<file path="src/rtl/hist_out_streamer.sv">
// Purpose:      reads the equalized frame out of the output BRAM and emits it as a raster-order byte stream.
// Latency:      start sampled at E0 -> first beat valid after E2; with m_ready high, pixel k transfers at E(3+k).
// Backpressure: 2-entry prefetch buffer; reads stall when it would overflow; 1 beat/cycle under any m_ready pattern.
//
// Ports:
//   clk, rst_n         clock, asynchronous active-low reset
//   start, busy, done  frame trigger (ignored unless idle), in-progress flag, end-of-frame pulse
//   rd_addr, rd_data   BRAM read port (data valid one cycle after address)
//   m_valid, m_ready   stream handshake
//   m_data             pixel byte
//   m_sof, m_eol, m_last  start of frame, end of row, last pixel of frame
module hist_out_streamer #(
  parameter int W               = 256,
  parameter int H               = 256,
  parameter int TOTAL_PIXEL     = W * H,
  parameter int TOTAL_PIXEL_BIT = (TOTAL_PIXEL > 1) ? $clog2(TOTAL_PIXEL) : 1
) (
  input  logic                       clk,
  input  logic                       rst_n,
  input  logic                       start,
  output logic                       busy,
  output logic                       done,
  output logic [TOTAL_PIXEL_BIT-1:0] rd_addr,
  input  logic [7:0]                 rd_data,
  output logic                       m_valid,
  input  logic                       m_ready,
  output logic [7:0]                 m_data,
  output logic                       m_sof,
  output logic                       m_eol,
  output logic                       m_last
);

  localparam int XW = (W > 1) ? $clog2(W) : 1;
  localparam int YW = (H > 1) ? $clog2(H) : 1;
  localparam logic [TOTAL_PIXEL_BIT-1:0] LAST_ADDR = TOTAL_PIXEL_BIT'(TOTAL_PIXEL - 1);
  localparam logic [XW-1:0] X_MAX = XW'(W - 1);
  localparam logic [YW-1:0] Y_MAX = YW'(H - 1);

  typedef enum logic [1:0] {S_IDLE, S_RUN, S_DRAIN, S_DONE} state_t;

  state_t state, state_nxt;

  logic [7:0]    buf_mem [2];
  logic          wr_ptr;
  logic          rd_ptr;
  logic [1:0]    buf_cnt;
  logic          inflight;   // a read was issued last edge; its data is on rd_data now
  logic [XW-1:0] x_cnt;
  logic [YW-1:0] y_cnt;

  logic       pop;
  logic       issue;
  logic       last_addr;
  logic [2:0] occ_after;

  assign pop       = (buf_cnt != 2'd0) && m_ready;
  assign last_addr = (rd_addr == LAST_ADDR);

  // Occupancy counts the beat leaving on this edge, so a full-rate stream
  // keeps one entry buffered plus one read in flight without a bubble.
  assign occ_after = {1'b0, buf_cnt} + {2'b00, inflight} - {2'b00, pop};
  assign issue     = (state == S_RUN) && (occ_after < 3'd2);

  // State register
  always_ff @(posedge clk or negedge rst_n) begin
    if (!rst_n) begin
      state <= S_IDLE;
    end else begin
      state <= state_nxt;
    end
  end

  // Next-state logic
  always_comb begin
    state_nxt = state;
    case (state)
      S_IDLE:  if (start) state_nxt = S_RUN;
      S_RUN:   if (issue && last_addr) state_nxt = S_DRAIN;
      // Last beat leaving with nothing behind it in the buffer or in flight.
      S_DRAIN: if (pop && (buf_cnt == 2'd1) && !inflight) state_nxt = S_DONE;
      S_DONE:  state_nxt = S_IDLE;
      default: state_nxt = S_IDLE;
    endcase
  end

  // FSM outputs
  always_comb begin
    busy = 1'b0;
    done = 1'b0;
    case (state)
      S_RUN, S_DRAIN: busy = 1'b1;
      S_DONE:         done = 1'b1;
      default: ;
    endcase
  end

  // Read issue, prefetch buffer and raster position
  always_ff @(posedge clk or negedge rst_n) begin
    if (!rst_n) begin
      rd_addr    <= '0;
      inflight   <= 1'b0;
      wr_ptr     <= 1'b0;
      rd_ptr     <= 1'b0;
      buf_cnt    <= 2'd0;
      buf_mem[0] <= 8'h00;
      buf_mem[1] <= 8'h00;
      x_cnt      <= '0;
      y_cnt      <= '0;
    end else begin
      // Address holds at the last pixel during drain and rewinds on the way back to idle.
      if (state == S_DONE) begin
        rd_addr <= '0;
      end else if (issue && !last_addr) begin
        rd_addr <= rd_addr + TOTAL_PIXEL_BIT'(1);
      end

      inflight <= issue;

      if (inflight) begin
        buf_mem[wr_ptr] <= rd_data;
        wr_ptr          <= ~wr_ptr;
      end
      if (pop) begin
        rd_ptr <= ~rd_ptr;
      end

      case ({inflight, pop})
        2'b10:   buf_cnt <= buf_cnt + 2'd1;
        2'b01:   buf_cnt <= buf_cnt - 2'd1;
        default: buf_cnt <= buf_cnt;
      endcase

      // x/y describe the head beat; both wrap to 0 after the last pixel.
      if (pop) begin
        if (x_cnt == X_MAX) begin
          x_cnt <= '0;
          y_cnt <= (y_cnt == Y_MAX) ? '0 : y_cnt + YW'(1);
        end else begin
          x_cnt <= x_cnt + XW'(1);
        end
      end
    end
  end

  assign m_valid = (buf_cnt != 2'd0);
  assign m_data  = m_valid ? buf_mem[rd_ptr] : 8'h00;
  assign m_sof   = m_valid && (x_cnt == '0) && (y_cnt == '0);
  assign m_eol   = m_valid && (x_cnt == X_MAX);
  assign m_last  = m_valid && (x_cnt == X_MAX) && (y_cnt == Y_MAX);

endmodule

</file>
<file path="config.mk">
export PLATFORM = asap7
export DESIGN_NAME = hist_out_streamer
export DESIGN_NICKNAME = d
export VERILOG_FILES = /design/src/rtl/hist_out_streamer.sv
export SDC_FILE = /design/constraint.sdc
export NUM_CORES = 1
export LEC_CHECK = 0
export ABC_AREA = 1
export BUFFER_PORTS_ARGS = -buffer_cell BUFx2_ASAP7_75t_R
export CAP_MARGIN = 30
export CORE_MARGIN = 1.2
export CORE_UTILIZATION = 40
export CORNER = BC
export DETAILED_ROUTE_END_ITERATION = 6
export HOLD_SLACK_MARGIN = 12.0
export PLACE_DENSITY = 0.72
export SYNTH_ARGS = -nofsm -noshare
export SYNTH_HDL_FRONTEND = slang
export SYNTH_SLANG_ARGS = --single-unit
</file>
<file path="constraint.sdc">
# times in ps, capacitances in fF
create_clock -name clk -period 190 [get_ports clk]
set_input_delay 38 -clock clk [delete_from_list [all_inputs] [get_ports clk]]
set_output_delay 38 -clock clk [all_outputs]
set_load 3 [all_outputs]
</file>
==> results.json, run 1 <==
{
  "finalMaxSlewViolations": 0,
  "finalHoldViolations": 0,
  "timing.critical_path.from": "x_cnt[2]",
  "core_sq_um": 112.6,
  "maxClockFrequency_mhz": 4373,
  "syn_avg_cell_area_sq_um": 0.1448,
  "worst_ir_drop_vdd_mv": 15.81,
  "count_leader_synth": "DFFASRHQNx1_ASAP7_75t_R",
  "clock_pin_slew_of_the_registers_on_the_worst_case_setup_and_hold_paths_ps": 24,
  "post_dp_cell_area_sq_um": 56.57,
  "routed-via-count": 3256,
  "worstSetupPathType": "register to primary output",
  "path_delay_family": "simple AND/OR/NAND/NOR gates",
  "cp.arrival_ps": 191,
  "numPortBuffers": 41,
  "routed_wire_length_per_instance_um": 1.521,
  "worst_setup_path_start_kind": "register",
  "grt_remaining_overflow": 0,
  "synthCells": 319,
  "grt_max_degree": 24,
  "dr_pass1_iterations": 2,
  "number_of_distinct_library_cells_after_synthesis": 29,
  "unrepaired_setup_endpoints_after_global_routing": "yes",
  "outcome": "complete, but fails checks",
  "areaGrowthSynthToFinish_pct": 31.79,
  "grt_first_pass_wirelength_mm": 1.406,
  "max_slew_margin": 0.7252,
  "worstPathBufferInverterCount": 1,
  "violations_in_the_final_reports": "setup timing",
  "number_of_instances_on_the_worst_hold_path": 3,
  "ys.flop_type": "DFFASRHQNx1_ASAP7_75t_R",
  "hold_path_class": "input pin to register",
  "async_reset_ff_frac": 1.000,
  "powerDensity_nw_per_um2": 37810,
  "synth.top_cells.by_count": "55 x DFFASRHQNx1_ASAP7_75t_R, 43 x NAND2x1_ASAP7_75t_R, 38 x INVx1_ASAP7_75t_R",
  "ys_seq_elements": 55,
  "postRouteAntennaNets": 0,
  "final.period_utilization": 1.204,
  "final_net_count": 492,
  "cpPeakStageDelay_ps": 48,
  "syn-cell-area_sq_um": 46.19,
  "synth.area.top_cells": "DFFASRHQNx1_ASAP7_75t_R 45%, NAND2x1_ASAP7_75t_R 8.1%, AOI21x1_ASAP7_75t_R 6.6%",
  "worstPathRequired_ps": 152,
  "first_global_vias": 3119,
  "clock_latency_ps": 46,
  "finalClockSkew_ps": 4.431,
  "setup_violations": 27,
  "die_w_um": 13.15,
  "cts_tree": "done",
  "cp_cell_sequence": "NOR2x1, NAND2x1, NOR2x1, AND4x2, AND3x1, BUFx3",
  "placement.setup.worst_slack_ps": 4.028,
  "design.die.area_sq_um": 172.8,
  "clock_tree.root_cell": "BUFx4_ASAP7_75t_R",
  "post_route_cells_drive_above_1_share": 0.3825,
  "maxCapViolations": 0,
  "post_drt_via_cell_ratio": 5.825,
  "hp-start": "rd_data[6]",
  "clock_sinks": 55,
  "wirelength_um": 850,
  "row_count": 39,
  "worst_hold_path_endpoint": "buf_mem[14]",
  "maximum_root_to_sink_buffer_count": 2,
  "postLayoutCoreUtil": 0.5407,
  "worst_r2r_endpoint": "rd_addr[0]",
  "leakage_uw": 0.03381,
  "final_cell_area_sq_um": 60.87,
  "critical_path.endpoint_type": "primary output",
  "grt.total_usage": 0.05931,
  "synth-warning-count": 1,
  "drc": 0,
  "critPathMaxFanout": 2,
  "worst_r2r_path_depth": 8,
  "r2r_start": "buf_cnt[0]",
  "worst-r2r-setup-slack_ps": -6,
  "drt_first_iter_violations": 26,
  "gp_congestion": 0.4993,
  "critical_path.most_common_cell": "NOR2x1_ASAP7_75t_R",
  "synth.top_cell.area_share": 0.4514,
  "cts_made_buffers": 5,
  "antennaDiodeCount": 0,
  "crit_path_top_delay_cell": "DFFASRHQNx1_ASAP7_75t_R",
  "synth_sequential_area_ratio": 0.4514,
  "detailed_place_hpwl_um": 633.7,
  "setup_slack_ps": -38.67,
  "die-height_um": 13.15,
  "power_uw": 2302,
  "htreeDepth": 2,
  "synth.largest_area_cell": "DFFASRHQNx1_ASAP7_75t_R",
  "worst_slew_pin_slew_ps": 87.92,
  "top_level_ports": 42,
  "initial_utilization": 0.4103,
  "finalCriticalPeriod_ps": 228.7
}
## stage by stage
step | cells | hold WS, ps | setup TNS, ps
after floorplan | 373 | 21.10 | -30.57
after global placement | 521 | 39.48 | 0
after detailed placement | 521 | 40.11 | 0
final | 559 | 16.55 | -415.1
after global routing | 559 | 15.41 | -613.6
after CTS | 544 | 12.02 | -434.6
## power breakdown
part / switching (uW) / internal [uW] / total (uW) / leakage, uW
combinational: 676 / 671 / 1350 / 0.0268
sequential: 125 / 601 / 726 / 0.00639
clock: 153 / 75.5 / 229 / 0.000593
total: 953 / 1350 / 2300 / 0.0338
## layout by cell type (no fill, tap or decap)
cell,instances
INVx4_ASAP7_75t_R,3
INVx5_ASAP7_75t_R,1
NOR2x2_ASAP7_75t_R,1
DFFASRHQNx1_ASAP7_75t_R,55
XNOR2x2_ASAP7_75t_R,1
BUFx3_ASAP7_75t_R,62
AO21x2_ASAP7_75t_R,1
OA21x2_ASAP7_75t_R,17
INVx3_ASAP7_75t_R,1
NOR2x1_ASAP7_75t_R,31
NAND2x1_ASAP7_75t_R,37
INVx2_ASAP7_75t_R,5
OR5x1_ASAP7_75t_R,1
NAND3x1_ASAP7_75t_R,5
OR4x1_ASAP7_75t_R,1
AOI21x1_ASAP7_75t_R,26
BUFx6f_ASAP7_75t_R,8
XOR2x2_ASAP7_75t_R,18
AND5x1_ASAP7_75t_R,2
AND2x2_ASAP7_75t_R,9
TIEHIx1_ASAP7_75t_R,55
AND4x1_ASAP7_75t_R,5
AND4x2_ASAP7_75t_R,2
OR2x4_ASAP7_75t_R,1
OAI21x1_ASAP7_75t_R,17
BUFx2_ASAP7_75t_R,37
NAND3x2_ASAP7_75t_R,1
NAND2x2_ASAP7_75t_R,7
AND3x1_ASAP7_75t_R,6
BUFx4f_ASAP7_75t_R,1
AOI211x1_ASAP7_75t_R,1
BUFx4_ASAP7_75t_R,5
NOR3x1_ASAP7_75t_R,4
INVx1_ASAP7_75t_R,36
AO21x1_ASAP7_75t_R,15
OR2x2_ASAP7_75t_R,3
## timing repair
action,in CTS,in global routing
cloned,1,1
endpoints found under the setup margin,17,30
pin swaps,4,15
setup buffers,6,15
gates resized for setup,11,23
hold buffers,9,1
endpoints found under the hold margin,37,2
## worst register-to-register path: stages (launching register included)
cell,delay (ps)
DFFASRHQNx1_ASAP7_75t_R,53
BUFx3_ASAP7_75t_R,20
INVx3_ASAP7_75t_R,7
AO21x2_ASAP7_75t_R,17
AOI211x1_ASAP7_75t_R,26
NAND2x2_ASAP7_75t_R,24
BUFx3_ASAP7_75t_R,19
OAI21x1_ASAP7_75t_R,8
AOI21x1_ASAP7_75t_R,11
## sequential cells by signal (all words and copies together) (netlist names)
signal and flops:
buf_mem 16, wr_ptr 1, buf_cnt 2, rd_ptr 1, x_cnt 8, inflight 1
state 2, rd_addr 16, y_cnt 8
## how the worst max path moves through the flow
stage | endpoint | slack (ps) | depth (start not counted)
finish | m_last | -39 | 6
global placement | rd_addr[12] | 4 | 7
CTS | m_last | -41 | 5
global route | m_last | -44 | 6
detailed placement | rd_addr[13] | 4 | 7
floorplan | y_cnt[3] | -4 | 6
## layer usage
metal,global-route usage,vias up,wire (um)
M1,-,1289,-
M6,0,0,0
M4,0.02004,20,66
M3,0.1169,141,419
M5,0.01112,0,15
M2,0.1410,1806,348
M7,0,-,0
## layout make-up
class	count	area (sq um)
tie	55	2.406
fill	572	51.72
inverter	43	2.027
timing repair buffer	108	9.404
clock buffer	5	0.5103
clock inverter	3	0.2770
sequential	55	20.85
multi-input combinational	212	23.12
tap	78	2.274
## logic make-up (layout without fill, tap and decap cells)
logic type	after synthesis	after routing	synth area share
flip-flops	55	55	0.4514
AO/OA/AOI/OAI	77	77	0.1806
buffers and inverters	51	159	0.05934
other	1	55	0.0009470
AND/OR/NAND/NOR	116	116	0.2418
XOR/XNOR	19	19	0.06597
Power figures use the tool's default switching activity.
==> run 2, diff against run 1 <==
==> constraint.sdc (replaced) <==
# times in ps, capacitances in fF
create_clock -name clk -period 190 [get_ports clk]
set_input_delay 38 -clock clk [delete_from_list [all_inputs] [get_ports clk]]
set_output_delay 38 -clock clk [all_outputs]
set_load 2 [all_outputs]
==> results.json, run 2 (synthesized netlist as in run 1, its figures left out) <==
{
  "outcome": "complete, but fails checks",
  "violations_in_the_final_reports": "setup timing",
  "initial_utilization": 0.4103,
  "clock_pin_slew_of_the_registers_on_the_worst_case_setup_and_hold_paths_ps": 22,
  "postRouteAntennaNets": 0,
  "unrepaired_setup_endpoints_after_global_routing": "yes",
  "use_m4": 0.02274,
  "gr-usage-m2": 0.1376,
  "wirelength_um": 880,
  "power_switching_share": 0.3925,
  "worstSetupPathType": "register to primary output",
  "worstPathRequired_ps": 152,
  "cpPeakStageDelay_ps": 47,
  "p_int_uw": 1432,
  "cts_tree": "done",
  "die-height_um": 13.15,
  "final_cell_area_sq_um": 61.57,
  "post_route_cells_drive_above_1_share": 0.3872,
  "layout.cells.most_common_list": "64 x BUFx3_ASAP7_75t_R, 55 x DFFASRHQNx1_ASAP7_75t_R, 55 x TIEHIx1_ASAP7_75t_R",
  "finalCriticalPeriod_ps": 225.1,
  "grt.total_usage": 0.06287,
  "max_slew_margin": 0.6536,
  "layout_top_registers": "buf_mem: 16 flops, rd_addr: 16 flops",
  "worst_slew_pin_slew_ps": 110.8,
  "maxClockFrequency_mhz": 4443,
  "p_sw_uw": 925.6,
  "num-fill-cells": 562,
  "setup_violations": 15,
  "row_count": 39,
  "maxCapViolations": 0,
  "hold_path_class": "input pin to asynchronous set/reset pin",
  "cts_made_buffers": 5,
  "clock_latency_ps": 45,
  "setup_slack_ps": -35.08,
  "grt_first_pass_wirelength_mm": 1.462,
  "critical_path.most_common_cell": "NOR2x1_ASAP7_75t_R",
  "htreeDepth": 2,
  "leakage_uw": 0.03433,
  "critical_path.endpoint_type": "primary output",
  "clock_tree.root_cell": "BUFx4_ASAP7_75t_R",
  "power_uw": 2358,
  "drc": 0,
  "drt_first_iter_violations": 52,
  "power.share.combinational": 0.580,
  "gp_congestion": 0.5065,
  "finalMaxSlewViolations": 0,
  "seq_power_share": 0.307,
  "dr_pass1_iterations": 4,
  "antennaDiodeCount": 0,
  "routed_wire_length_per_instance_um": 1.569,
  "worst_ir_drop_vdd_mv": 15.05,
  "critPathMaxFanout": 2,
  "worst_setup_path_start_kind": "register",
  "maximum_root_to_sink_buffer_count": 2,
  "numPortBuffers": 41,
  "cp_cell_sequence": "NOR2x1, NAND2x1, NOR2x1, AND4x1, AND3x1, BUFx3",
  "busiest_layer": "M2",
  "finalClockSkew_ps": 3.186,
  "post_drt_via_cell_ratio": 5.904,
  "finalHoldViolations": 0,
  "powerDensity_nw_per_um2": 38300,
  "post_dp_cell_area_sq_um": 56.42,
  "final.period_utilization": 1.185,
  "m3_usage": 0.1299,
  "core_sq_um": 112.6,
  "detailed_place_hpwl_um": 631.9,
  "design.die.area_sq_um": 172.8,
  "first_global_vias": 3213,
  "top_level_ports": 42,
  "final_net_count": 494,
  "die_w_um": 13.15,
  "clock_power_share": 0.113,
  "mostFrequentLayoutCell": "BUFx3_ASAP7_75t_R",
  "postLayoutCoreUtil": 0.5469,
  "cp.arrival_ps": 187,
  "clock_sinks": 55,
  "routed-via-count": 3312,
  "grt_max_degree": 25,
  "areaGrowthSynthToFinish_pct": 33.30,
  "grt_remaining_overflow": 0,
  "crit_path_top_delay_cell": "DFFASRHQNx1_ASAP7_75t_R"
}
[run 2: cell types whose count changed in the layout (fill, tap and decap cells not counted), sizes merged]
cell | previous run | this run
INV | 46 | 44
BUF | 113 | 117
[run 2: path summary, 6_finish.rpt]
check	from	to	slack, ps	cells past startpoint
max	x_cnt[0]	m_last	-35	6
min	rst_n	y_cnt[7]	12	2
max reg2reg	buf_cnt[0]	rd_addr[1]	-3	9
min reg2reg	rd_addr[15]	rd_addr[15]	41	1
max in group asynchronous	rst_n	state[1]	122	3
min in group clk	start	state[0]	18	3
[run 2: what timing repair did]
action                                  4_1_cts  5_1_grt
endpoints found under the setup margin       19       28
gates resized for setup                      20       16
hold buffers                                  9        0
pin swaps                                     6       13
setup buffers                                15        9
hold endpoints to repair                     38        0
cloned                                        1        1
[run 2: layout make-up]
class | count | area [sq um] | share of cell area
Tie cell | 55 | 2.406 | 0.03907
Timing Repair Buffer | 110 | 9.681 | 0.1572
Multi-Input combinational cell | 212 | 23.34 | 0.3791
Inverter | 43 | 2.027 | 0.03292
Clock buffer | 7 | 0.9185 | 0.01492
Sequential cell | 55 | 20.85 | 0.3386
Clock inverter | 1 | 0.07290 | 0.001184
Tap cell | 78 | 2.274 | 0.03694
[run 2: layer usage]
metal  vias to the layer above  wire length (um)
M7                           -                 0
M6                           0                 0
M5                           0                19
M4                          24                69
M3                         126               451
M2                        1869               340
M1                        1293                 -
[run 2: worst max-delay path: cells and delay by family (launching register included)]
family | cells | cell delay, ps
flip-flops | 1 | 47
buffers and inverters | 1 | 14
AND/OR/NAND/NOR | 5 | 81
[run 2: metrics by stage]
stage               cells  hold slack [ps]  setup slack, ps  setup TNS, ps
finish                561            11.86           -35.08         -231.2
global route          561            12.99           -42.46         -353.9
CTS                   552            14.48           -33.87         -259.0
detailed placement    519            40.69            1.611              0
global placement      519            39.44            3.018              0
floorplan             373            21.10           -3.950         -24.93
[run 2: power by group through the flow]
stage | Sequential, uW | Combinational (uW) | Clock [uW]
3_5_place_dp | 744 | 1150 | 0
6_report | 724 | 1370 | 266
3_3_place_gp | 740 | 1140 | 0
5_1_grt | 735 | 1420 | 284
4_1_cts | 725 | 1290 | 271
2_1_floorplan | 747 | 884 | 0
==> run 3, diff against run 2 <==
==> constraint.sdc (replaced) <==
# times in ps, capacitances in fF
create_clock -name clk -period 190 [get_ports clk]
set_input_delay 28.5 -clock clk [delete_from_list [all_inputs] [get_ports clk]]
set_output_delay 28.5 -clock clk [all_outputs]
set_load 2 [all_outputs]
==> results.json, run 3 (synthesized netlist as in run 1, its figures left out) <==
{
  "outcome": "complete, but fails checks",
  "violations_in_the_final_reports": "setup timing",
  "clock_pin_slew_of_the_registers_on_the_worst_case_setup_and_hold_paths_ps": 23,
  "cpPeakStageDelay_ps": 49,
  "finalClockSkew_ps": 3.452,
  "htreeDepth": 2,
  "worst-r2r-setup-slack_ps": -7,
  "cts_made_buffers": 5,
  "finalHoldViolations": 0,
  "crit_path_top_delay_cell": "DFFASRHQNx1_ASAP7_75t_R",
  "drc": 0,
  "critical_path.endpoint_type": "primary output",
  "setup_violations": 18,
  "die-height_um": 13.15,
  "power_uw": 2294,
  "cp.arrival_ps": 187,
  "finalCriticalPeriod_ps": 215.9,
  "drt_first_iter_violations": 45,
  "wirelength_um": 869,
  "path_delay_family": "simple AND/OR/NAND/NOR gates",
  "clock_latency_ps": 45,
  "worstPathRequired_ps": 162,
  "setup_slack_ps": -25.89,
  "initial_utilization": 0.4103,
  "clock_tree.root_cell": "BUFx4_ASAP7_75t_R",
  "layout_top_registers": "buf_mem: 16 flops, rd_addr: 16 flops",
  "mostFrequentLayoutCell": "BUFx3_ASAP7_75t_R",
  "worstSetupPathType": "register to primary output",
  "antennaDiodeCount": 0,
  "critPathMaxFanout": 2,
  "timing.critical_path.from": "x_cnt[2]",
  "design.die.area_sq_um": 172.8,
  "maxCapViolations": 0,
  "clock_sinks": 55,
  "areaGrowthSynthToFinish_pct": 32.29,
  "top_level_ports": 42,
  "detailed_place_hpwl_um": 631,
  "max_slew_margin": 0.6557,
  "gp_congestion": 0.5382,
  "cts_tree": "done",
  "powerDensity_nw_per_um2": 37540,
  "leakage_uw": 0.03316,
  "critical_path.most_common_cell": "NOR2x1_ASAP7_75t_R",
  "first_global_vias": 3277,
  "final.period_utilization": 1.136,
  "routed_wire_length_per_instance_um": 1.535,
  "numPortBuffers": 41,
  "dr_pass1_iterations": 4,
  "worst_ir_drop_vdd_mv": 16.27,
  "grt_first_pass_wirelength_mm": 1.477,
  "grt_max_degree": 22,
  "worst_setup_path_start_kind": "register",
  "grt_remaining_overflow": 0,
  "worstPathBufferInverterCount": 1,
  "routed-via-count": 3268,
  "core_sq_um": 112.6,
  "grt.total_usage": 0.06272,
  "final_net_count": 499,
  "maxClockFrequency_mhz": 4632,
  "placement.setup.worst_slack_ps": 0.5825,
  "layout.cells.most_common_list": "58 x BUFx3_ASAP7_75t_R, 55 x DFFASRHQNx1_ASAP7_75t_R, 55 x TIEHIx1_ASAP7_75t_R, 51 x BUFx2_ASAP7_75t_R, 41 x NAND2x1_ASAP7_75t_R",
  "post_route_cells_drive_above_1_share": 0.3791,
  "unrepaired_setup_endpoints_after_global_routing": "yes",
  "row_count": 39,
  "cp_cell_sequence": "NOR2x1, NAND2x1, NOR2x1, AND4x1, AND3x1, BUFx3",
  "finalMaxSlewViolations": 0,
  "worst_slew_pin_slew_ps": 110.2,
  "r2r_start": "buf_cnt[0]",
  "post_drt_via_cell_ratio": 5.774,
  "num-fill-cells": 550,
  "hold_path_class": "input pin to register",
  "die_w_um": 13.15,
  "postRouteAntennaNets": 0,
  "maximum_root_to_sink_buffer_count": 2,
  "hp-start": "m_ready"
}
run 3: changes by cell type in the layout (fill, tap and decap cells not counted):
cell                 delta
NAND2x2_ASAP7_75t_R     -5
INVx4_ASAP7_75t_R       +1
INVx2_ASAP7_75t_R       -2
BUFx2_ASAP7_75t_R      +15
BUFx6f_ASAP7_75t_R      -4
AND5x1_ASAP7_75t_R      +1
BUFx3_ASAP7_75t_R       -6
INVx1_ASAP7_75t_R       +1
AND5x2_ASAP7_75t_R      -1
NAND2x1_ASAP7_75t_R     +5
run 3: what timing repair did:
item                                    4_1_cts  5_1_grt
pin swaps                                     9       11
hold buffers                                 20        0
endpoints found under the setup margin       18       27
setup buffers                                18        6
hold endpoints to repair                     31        0
gates resized for setup                      14        8
run 3: worst paths after layout:
kind,end,depth (start not counted)
min reg2reg,rd_addr[15],1
max in group asynchronous,buf_mem[5],4
max,m_last,6
min,buf_cnt[1],4
max reg2reg,rd_addr[9],8
min in group asynchronous,rd_ptr,4
run 3: metal layers:
| layer | global-route usage | vias up | wire length, um |
|---|---|---|---|
| M6 | 0 | 0 | 0 |
| M4 | 0.02274 | 27 | 69 |
| M1 | - | 1303 | - |
| M3 | 0.1325 | 131 | 450 |
| M2 | 0.1338 | 1807 | 330 |
| M7 | 0 | - | 0 |
| M5 | 0.01506 | 0 | 18 |
run 3: layout make-up:
cell class / count / area [sq um] / share of cell area
multi-input combinational: 212 / 22.88 / 0.3744
sequential: 55 / 20.85 / 0.3412
timing repair buffer: 115 / 9.667 / 0.1582
tie: 55 / 2.406 / 0.03937
tap: 78 / 2.274 / 0.03722
inverter: 43 / 2.041 / 0.03340
clock buffer: 7 / 0.9185 / 0.01503
clock inverter: 1 / 0.07290 / 0.001193
run 3: power by group:
group          switching [uW]  leakage [uW]  total, uW  internal, uW
registers                 123       0.00639        724           601
clock network             142      0.000810        268           126
logic                     633        0.0260       1300           669
total                     898        0.0332       2290          1400
run 3: worst min-delay path, delay by kind of cell:
family          cells  cell delay (ps)
compound gates      2               18
buf+inv             2               24
run 3: through the flow:
stage               setup TNS (ps)  instance area (sq um)    util  hold WS [ps]  instances
floorplan                   -24.93                  48.62       -         11.60        373
global placement                 0                  56.16  0.4988         35.71        516
detailed placement               0                  56.16  0.4988         35.90        516
CTS                         -106.2                  60.42  0.5366         12.48        562
global route                -255.3                  61.10  0.5427         13.06        566
finish                      -133.0                  61.10  0.5427         13.07        566
